<file path="config.mk">
export PLATFORM = ihp-sg13g2
export DESIGN_NAME = dffmem_burst_flat
export DESIGN_NICKNAME = d
export VERILOG_FILES = /design/src/rtl/dffmem_burst_if.sv /design/src/rtl/dffmem_burst.sv /design/src/flat_wrapper.sv
export SDC_FILE = /design/constraint.sdc
export NUM_CORES = 1
export LEC_CHECK = 0
export ABC_AREA = 1
export BUFFER_PORTS_ARGS = -buffer_cell sg13g2_buf_2
export CELL_PAD_IN_SITES_DETAIL_PLACEMENT = 0
export CELL_PAD_IN_SITES_GLOBAL_PLACEMENT = 1
export CORE_ASPECT_RATIO = 0.9
export CORE_MARGIN = 20
export CORE_UTILIZATION = 35
export CTS_CLUSTER_DIAMETER = 200
export DETAILED_ROUTE_END_ITERATION = 7
export PLACE_DENSITY_LB_ADDON = 0.1
export SKIP_CTS_REPAIR_TIMING = 1
export SYNTH_ARGS = -nofsm -noshare
export SYNTH_HDL_FRONTEND = slang
export SYNTH_SLANG_ARGS = --single-unit
</file>
<file path="constraint.sdc">
create_clock -name clk -period 1.7 [get_ports clk]
set_input_delay 0.17 -clock clk [delete_from_list [all_inputs] [get_ports clk]]
set_output_delay 0.17 -clock clk [all_outputs]
set_load 0.01 [all_outputs]
</file>
<file path="src/rtl/dffmem_burst_if.sv">
// Byte-stream command/data bundle between a host and dffmem_burst.
// Master = host side (drives input bytes, accepts output bytes).
// Slave = memory side (drives ready, read bytes and busy).
interface dffmem_burst_if;
    logic       in_valid;
    logic       in_ready;
    logic [7:0] in_data;
    logic       out_valid;
    logic       out_ready;
    logic [7:0] out_data;
    logic       busy;

    modport master (
        output in_valid, in_data, out_ready,
        input  in_ready, out_valid, out_data, busy
    );

    modport slave (
        input  in_valid, in_data, out_ready,
        output in_ready, out_valid, out_data, busy
    );
endinterface

</file>
<file path="src/rtl/dffmem_burst.sv">
// DFF-array memory with a byte-stream burst port (cmd, LSB-first address, LSB-first words, auto-increment).
// Latency: write commits on the edge taking a word's last byte; first read byte valid the cycle after the last address byte.
// Backpressure: in_ready/out_valid are registered; out_data/out_valid hold while out_ready is low. Macro DFFMEM_CLEAR_EN adds array reset.
module dffmem_burst #(
    parameter int DATA_W = 16,
    parameter int ADDR_W = 4
) (
    input  logic          clk,
    input  logic          rst_n,
    dffmem_burst_if.slave bus
);
    localparam int DEPTH  = 1 << ADDR_W;
    localparam int BPW    = DATA_W / 8;
    localparam int ABYTES = (ADDR_W + 7) / 8;
    localparam int BIW    = (BPW > 1) ? $clog2(BPW) : 1;
    localparam int AIW    = (ABYTES > 1) ? $clog2(ABYTES) : 1;

    typedef enum logic [1:0] {S_CMD, S_ADDR, S_WDATA, S_RDATA} state_t;

    state_t              r_state;
    logic                r_in_rdy;
    logic                r_out_vld;
    logic                r_busy;
    logic                r_dir;
    logic [6:0]          r_len;
    logic [ADDR_W-1:0]   r_addr;
    logic [BIW-1:0]      r_bidx;
    logic [AIW-1:0]      r_abidx;
    logic [DATA_W-1:0]   r_stage;
    logic [DATA_W-1:0]   r_mem [DEPTH];

    logic                w_in_acc;
    logic                w_out_acc;
    logic                w_bidx_last;
    logic                w_abidx_last;
    logic                w_commit;
    logic [ADDR_W-1:0]   w_addr_new;
    logic [DATA_W-1:0]   w_word;

    assign w_in_acc     = bus.in_valid && r_in_rdy;
    assign w_out_acc    = bus.out_ready && r_out_vld;
    assign w_bidx_last  = (r_bidx == BIW'(BPW - 1));
    assign w_abidx_last = (r_abidx == AIW'(ABYTES - 1));
    assign w_commit     = w_in_acc && (r_state == S_WDATA) && w_bidx_last;

    assign bus.in_ready  = r_in_rdy;
    assign bus.out_valid = r_out_vld;
    assign bus.busy      = r_busy;
    assign bus.out_data  = r_out_vld ? r_mem[r_addr][{r_bidx, 3'b000} +: 8] : 8'h00;

    // Merge the incoming address byte into its slot; bits beyond ADDR_W fall away.
    always_comb begin
        w_addr_new = r_addr;
        for (int i = 0; i < ADDR_W; i++) begin
            if (AIW'(i / 8) == r_abidx) begin
                w_addr_new[i] = bus.in_data[i % 8];
            end
        end
    end

    // Full word to commit: staged low bytes plus the byte arriving now.
    always_comb begin
        w_word = r_stage;
        w_word[{r_bidx, 3'b000} +: 8] = bus.in_data;
    end

    // Burst control FSM with registered handshake and busy outputs.
    always_ff @(posedge clk or negedge rst_n) begin
        if (!rst_n) begin
            r_state   <= S_CMD;
            r_in_rdy  <= 1'b0;
            r_out_vld <= 1'b0;
            r_busy    <= 1'b0;
            r_dir     <= 1'b0;
            r_len     <= 7'd0;
            r_addr    <= '0;
            r_bidx    <= '0;
            r_abidx   <= '0;
            r_stage   <= '0;
        end else begin
            case (r_state)
                S_CMD: begin
                    r_in_rdy <= 1'b1;
                    if (w_in_acc) begin
                        r_dir   <= bus.in_data[7];
                        r_len   <= bus.in_data[6:0];
                        r_abidx <= '0;
                        r_busy  <= 1'b1;
                        r_state <= S_ADDR;
                    end
                end
                S_ADDR: begin
                    if (w_in_acc) begin
                        r_addr <= w_addr_new;
                        if (w_abidx_last) begin
                            r_abidx <= '0;
                            r_bidx  <= '0;
                            if (r_dir) begin
                                r_state <= S_WDATA;
                            end else begin
                                r_state   <= S_RDATA;
                                r_in_rdy  <= 1'b0;
                                r_out_vld <= 1'b1;
                            end
                        end else begin
                            r_abidx <= r_abidx + AIW'(1);
                        end
                    end
                end
                S_WDATA: begin
                    if (w_in_acc) begin
                        r_stage[{r_bidx, 3'b000} +: 8] <= bus.in_data;
                        if (w_bidx_last) begin
                            r_bidx <= '0;
                            r_addr <= r_addr + ADDR_W'(1);
                            if (r_len == 7'd0) begin
                                r_state <= S_CMD;
                                r_busy  <= 1'b0;
                            end else begin
                                r_len <= r_len - 7'd1;
                            end
                        end else begin
                            r_bidx <= r_bidx + BIW'(1);
                        end
                    end
                end
                S_RDATA: begin
                    if (w_out_acc) begin
                        if (w_bidx_last) begin
                            r_bidx <= '0;
                            r_addr <= r_addr + ADDR_W'(1);
                            if (r_len == 7'd0) begin
                                r_state   <= S_CMD;
                                r_out_vld <= 1'b0;
                                r_in_rdy  <= 1'b1;
                                r_busy    <= 1'b0;
                            end else begin
                                r_len <= r_len - 7'd1;
                            end
                        end else begin
                            r_bidx <= r_bidx + BIW'(1);
                        end
                    end
                end
                default: begin
                    r_state <= S_CMD;
                end
            endcase
        end
    end

`ifdef DFFMEM_CLEAR_EN
    // Word array, cleared by reset; a word lands only when its last byte arrives.
    always_ff @(posedge clk or negedge rst_n) begin
        if (!rst_n) begin
            for (int i = 0; i < DEPTH; i++) begin
                r_mem[i] <= '0;
            end
        end else if (w_commit) begin
            r_mem[r_addr] <= w_word;
        end
    end
`else
    // Word array without reset so contents survive a control reset; whole words only.
    always_ff @(posedge clk) begin
        if (w_commit) begin
            r_mem[r_addr] <= w_word;
        end
    end
`endif

endmodule
</file>
<file path="src/flat_wrapper.sv">
// flat-port wrapper written by rule: the top's interface ports become plain ports
module dffmem_burst_flat 
#(
    parameter int DATA_W = 16,
    parameter int ADDR_W = 4
)
  (clk, rst_n, bus_in_valid, bus_in_data, bus_out_ready, bus_in_ready, bus_out_valid, bus_out_data, bus_busy);
  dffmem_burst_if bus_i ();
  input  logic clk;
  input  logic rst_n;
  input wire logic [$bits(bus_i.in_valid)-1:0] bus_in_valid;
  input wire logic [$bits(bus_i.in_data)-1:0] bus_in_data;
  input wire logic [$bits(bus_i.out_ready)-1:0] bus_out_ready;
  output wire logic [$bits(bus_i.in_ready)-1:0] bus_in_ready;
  output wire logic [$bits(bus_i.out_valid)-1:0] bus_out_valid;
  output wire logic [$bits(bus_i.out_data)-1:0] bus_out_data;
  output wire logic [$bits(bus_i.busy)-1:0] bus_busy;
  assign bus_i.in_valid = bus_in_valid;
  assign bus_i.in_data = bus_in_data;
  assign bus_i.out_ready = bus_out_ready;
  assign bus_in_ready = bus_i.in_ready;
  assign bus_out_valid = bus_i.out_valid;
  assign bus_out_data = bus_i.out_data;
  assign bus_busy = bus_i.busy;
  dffmem_burst #(.DATA_W(DATA_W), .ADDR_W(ADDR_W)) u_core (.clk(clk), .rst_n(rst_n), .bus(bus_i));
endmodule
</file>
==> flow_summary.toml, run 1 <==
[power]
power_leakage_nw = 2760
pwr-share-clk_pct = 41.0
power_frac_comb_pct = 1.0
p_total_mw = 15.8
pwr-share-seq_pct = 58.0
vdd_drop_max_mv = 8.31
p_switching_mw = 2.32
p_sw_share_pct = 14.7
internal-power_mw = 13.4
powerDensity_nw_per_um2 = 494

[die]
start_util_pct = 35.7
taps = 0
die_h_um = 298
core_area_um2 = 72600
rows = 67
die_x_um = 327
io-pin-count = 23
die_area_um2 = 97400

[logic_synthesis]
ys_warn_count = 1
yosys.area.top_type = "dfrbpq_1"
netlist.area_leader.share_pct = 54.8
syn_avg_cell_area_um2 = 18.4
yosysSeqAreaShare_pct = 54.8
yosysUniqueCellTypes = 23
ys_ff_latch = 290
synth_common_cells = "dfrbpq_1, a21oi_2, nor2_1, a22oi_1, nor2_2"
synth_most_common_cell = "dfrbpq_1"
netlist_top_cells_area = "dfrbpq_1, a21oi_2, a22oi_1"
synth_area_um2 = 25900
postSynthCellCount = 1412
synth_flop_cell = "dfrbpq_1"

[cells_and_area]
drive_gt1_share_pct = 29.3
fillers = 4333
areaGrowthSynthToFinish_pct = 23.1
finish.utilization_pct = 43.9
antenna_cells = 0
nNetsFinal = 1872

[setup_path]
worstPathRequired_ps = 1530
worst_ep_arrival_time_ps = 1490
cp-start-kind = "flop"
worstSetupEndpointType = "primary output"
path_class = "reg -> out"
cp_max_fo = 8

[grt]
grt_antenna_before_repair = 0
grt_overflow = 0
grt_pass1_vias = 11600
grt_pass1_wl_um = 85900
grt_max_degree = 9
track_usage_pct = 7.73

[drt]
vias_per_cell = 5.80
drt_wl_total_um = 57700
drtIter0Drc = 405
routedWlPerCell_um = 31.0
ant_nets = 0
vias = 10800
dr.pass1.iters = 4
drc_errors = 0

[timing]
fin_crit_sh_pct = 97.9
drv_fanout = 0
max_slew.worst_pin.slew_ps = 492
rsz0062_at_grt = "true"
final_hold_viol_count = 0
max_slew_margin_pct = 80.4
finalMaxSlewViolations = 0
fmax_ghz = 0.601
period_minus_slack_ps = 1660
setup_viol = 0
skew_ps = 3.76

[place]
io_buffers = 22
gp_congestion = 0.464
dp_hpwl_um = 43400

[min_path]
hp-class = "in -> reg"

[clocking]
cts_root_buf = "buf_16"
cts_max_path_buffers = 3
numCtsBuffers = 46
worstSkewPairLatency_ps = 270
clk_pin_slew_ps = 30
htreeDepth = 3
clock-sinks = 290
cts_tree = "done"

[run]
maxCapViolCount = 0

[status]
run_status = "finished clean"
## metal layers
| layer | wire length [um] | vias up | track usage, % |
|---|---|---|---|
| Metal1 | - | 5713 | - |
| Metal2 | 29300 | 5016 | 17.3 |
| Metal3 | 27900 | 68 | 13.9 |
| Metal4 | 480 | 0 | 0.0350 |
| Metal5 | 0 | - | 0 |
## cells in the final DEF (no fill, tap or decap), types with 73 or more instances in the layout
| master | count |
|---|---|
| a21oi_1 | 83 |
| a21oi_2 | 185 |
| a22oi_1 | 119 |
| buf_1 | 102 |
| buf_2 | 73 |
| dfrbpq_1 | 288 |
| nand2_1 | 86 |
| nor2_1 | 156 |
| nor2_2 | 117 |
| o21ai_1 | 91 |
| tiehi | 256 |
## worst paths after layout
path / from / to / slack [ps] / cells past startpoint
max in group asynchronous: rst_n / u_core.r_addr[1] / 1230 / 2
min reg2reg: u_core.r_mem[15][2] / u_core.r_mem[15][2] / 290 / 2
max: u_core.r_addr[1] / bus_out_data[4] / 40 / 12
min in group asynchronous: rst_n / u_core.r_len[5] / 150 / 1
max reg2reg: u_core.r_state[1] / u_core.r_mem[13][9] / 160 / 11
min: bus_in_valid / u_core.r_state[1] / 130 / 3
## final cells by class
cell class / instances / area, um2 / share of cell area [%]
flip-flops and latches: 290 / 14200 / 44.6
multi-input cells: 934 / 9830 / 30.8
repair buffers: 261 / 3330 / 10.4
clock buffers: 50 / 2270 / 7.11
tie cells: 256 / 1860 / 5.83
inverters: 71 / 399 / 1.25
## power by group through the flow
stage,clock [mW],combinational (mW),sequential [mW]
floorplan,0,0.0960,9.22
global placement,0,0.160,9.22
detailed placement,0,0.159,9.22
CTS,6.53,0.160,9.14
global route,6.78,0.191,9.14
finish,6.46,0.164,9.14
## critical path, cell delays in order (launching register included)
cell and delay (ps):
dfrbpq_2 210, inv_2 40, nor2_2 120, buf_8 130
buf_16 70, buf_8 80, buf_2 90, a22oi_1 80
a21oi_2 80, nor2_1 50, nand4_1 40, nor2b_2 120
buf_2 100
## through the flow
stage	std cells	hold slack [ps]	setup TNS [ps]	setup slack, ps	instance area [um2]
2_1_floorplan	1667	267	0	519	27800
3_3_place_gp	1802	278	0	55.0	28800
3_5_place_dp	1802	284	0	70.7	28800
4_1_cts	1852	84.3	-1610	-255	31100
5_1_grt	1862	95.9	-697	-112	31900
6_report	1862	126	0	36.0	31900
## cell families after synthesis
family / Yosys count / share of synthesized area [%]
DFF: 290 / 54.8
buffers and inverters: 187 / 7.79
and+or+nand+nor: 412 / 13.6
AOI/OAI and AO/OA: 504 / 22.5
muxes: 18 / 1.26
other: 1 / 0.0280
## flip-flops by register name, summed over array words and instances, names as in the netlist
register              flops
u_core.r_len              7
u_core.r_mem            256
u_core.r_dir              1
u_core.r_addr             4
u_core.r_state            2
u_core.bus.busy           1
u_core.bus.out_valid      1
u_core.bus.in_ready       1
u_core.r_stage           16
u_core.r_bidx             1
No activity file was read; power rests on OpenSTA's default activity.
==> run 2, diff against run 1 <==
--- a/config.mk
+++ b/config.mk
@@ -11,7 +11,8 @@
 export CELL_PAD_IN_SITES_GLOBAL_PLACEMENT = 1
 export CORE_ASPECT_RATIO = 0.9
 export CORE_MARGIN = 20
-export CORE_UTILIZATION = 35
+export CORE_UTILIZATION = 40
+export CTS_BUF_LIST = sg13g2_buf_2
 export CTS_CLUSTER_DIAMETER = 200
 export DETAILED_ROUTE_END_ITERATION = 7
 export PLACE_DENSITY_LB_ADDON = 0.1
==> run 2 against run 1 <==
Compared with the run above: the run now ends with setup timing unresolved; fmax decreased by 20%; core utilization increased by 3.2 points; sequential share of layout area increased by 2.7 points; worst hold slack got worse by 72 ps; die area decreased by 11%; register-to-register slack got worse by 530 ps; combinational power increased by 9%; clock skew increased by 39 ps; critical endpoint is now u_core.r_addr[0]; design area decreased by 5.8%; final cell count increased by 1.3%; wire length decreased by 4.0%.
==> flow_summary.toml, run 2 (synthesis results as in run 1) <==
[status]
run_status = "complete, but fails checks"
violations = "setup timing"

[place]
dp_hpwl_um = 41400
dp_cells = 1789
pre_cts_ws_ps = 101
gp_congestion = 0.460
io_buffers = 22

[grt]
grt_antenna_before_repair = 1
grt_pass1_wl_um = 82100
grt_overflow = 0
track_usage_pct = 8.21
grt_max_degree = 9
grt_pass1_vias = 11400

[drt]
vias_per_cell = 5.81
ant_nets = 0
dr.pass1.iters = 5
routedWlPerCell_um = 29.4
vias = 11000
drt_wl_total_um = 55400
drc_errors = 0
drtIter0Drc = 445

[setup_path]
cp_max_fo = 5
crit_top_cell = "buf_1"
worst-r2r-cell-count = 25
worst_ep_arrival_time_ps = 2420
critPathMaxStageDelay_ps = 260
path_class = "reg -> reg"
reg2reg_slack_ps = -370
slowest_stage = "dfrbpq_2"
worstSetupEndpointType = "flop"
cp-start-kind = "flop"
worstPathRequired_ps = 2050
r2r_start = "u_core.r_addr[0]"
r2r-end = "u_core.r_addr[0]"

[cells_and_area]
areaGrowthSynthToFinish_pct = 16.0
top_register = "u_core.r_mem"
antenna_cells = 0
nNetsFinal = 1896
instances_no_fill = 1886
largest_register_ffs = 256
final_cell_mix = "dfrbpq_1, tiehi, a21oi_2, nor2_1, buf_2"
largestRegisters = "u_core.r_mem (256), u_core.r_stage (16), u_core.r_len (7)"
drive_gt1_share_pct = 28.9
layout_commonest_cell = "dfrbpq_1"
fillers = 3781

[clocking]
cts_max_path_buffers = 3
cts_tree = "done"
clk_pin_slew_ps = 90
numCtsBuffers = 46
worstSkewPairLatency_ps = 490
clock-sinks = 290
cts_root_buf = "buf_2"
htreeDepth = 3

[timing]
max_slew.worst_pin.slew_ps = 445
period_minus_slack_ps = 2070
fin_crit_sh_pct = 122
skew_ps = 42.4
drv_fanout = 0
max_slew_margin_pct = 82.3
fmax_ghz = 0.483
rsz0062_at_grt = "true"
setup_viol = 9
final.setup.worst_slack_ps = -371
final_hold_viol_count = 0
finalMaxSlewViolations = 0

[power]
power_leakage_nw = 2260
p_total_mw = 11.3
vdd_drop_max_mv = 6.53
powerDensity_nw_per_um2 = 376

[min_path]
hp-class = "in -> reg"
hold_depth = 7
hold_path_end = "u_core.bus.out_valid"
min_from = "bus_out_ready"

[die]
rows = 63
taps = 0
io-pin-count = 23
start_util_pct = 40.6
core_area_um2 = 63800
die_x_um = 308
die_h_um = 281
die_area_um2 = 86800

[run]
maxCapViolCount = 0
## run 2: worst max-delay path, delay by kind of cell, from the launching register on
family	cells	cell delay, ps
buffers and inverters	24	1600
DFF	1	260
AOI/OAI and AO/OA	1	90
## run 2: metrics by stage
stage	area [um2]	util (%)	setup TNS, ps	hold WS, ps
2_1_floorplan	27800	-	0	267
3_3_place_gp	28600	44.8	0	278
3_5_place_dp	28600	44.8	0	283
4_1_cts	29000	45.5	-3290	-141
5_1_grt	30100	47.1	-3420	34.8
6_report	30100	47.1	-1730	53.5
## run 2: report_power, final
group	switching, mW	total [mW]	internal (mW)
combinational	0.141	0.178	0.0371
sequential	0	8.97	8.97
clock	1.57	2.16	0.589
total	1.71	11.3	9.60
## run 2: layer usage
layer / track usage (%) / wire length [um] / vias to the layer above / share of wire (%)
Metal1: - / - / 5734 / -
Metal2: 18.7 / 28400 / 5081 / 51
Metal3: 14.5 / 26000 / 138 / 47
Metal4: 0 / 954 / 4 / 1.7
Metal5: 0 / 18 / - / 0.033
## run 2: how the worst max path moves through the flow
stage	slack (ps)	from	cells after the start	end
2_1_floorplan	520	u_core.bus.in_ready	9	u_core.r_mem[0][13]
3_3_place_gp	120	u_core.r_addr[0]	11	bus_out_data[6]
3_5_place_dp	100	u_core.r_addr[0]	11	bus_out_data[6]
4_1_cts	-460	u_core.r_addr[0]	11	bus_out_data[6]
5_1_grt	-450	u_core.r_addr[0]	25	u_core.r_addr[0]
6_report	-370	u_core.r_addr[0]	25	u_core.r_addr[0]
## run 2: final cells by class
class | count | area (um2) | area share, %
flip-flops and latches | 290 | 14200 | 47.3
multi-input cells | 934 | 9830 | 32.7
repair buffers | 285 | 3290 | 10.9
inverters | 71 | 412 | 1.37
clock buffers | 49 | 445 | 1.48
tie cells | 256 | 1860 | 6.18
clock inverters | 1 | 18.1 | 0.0604
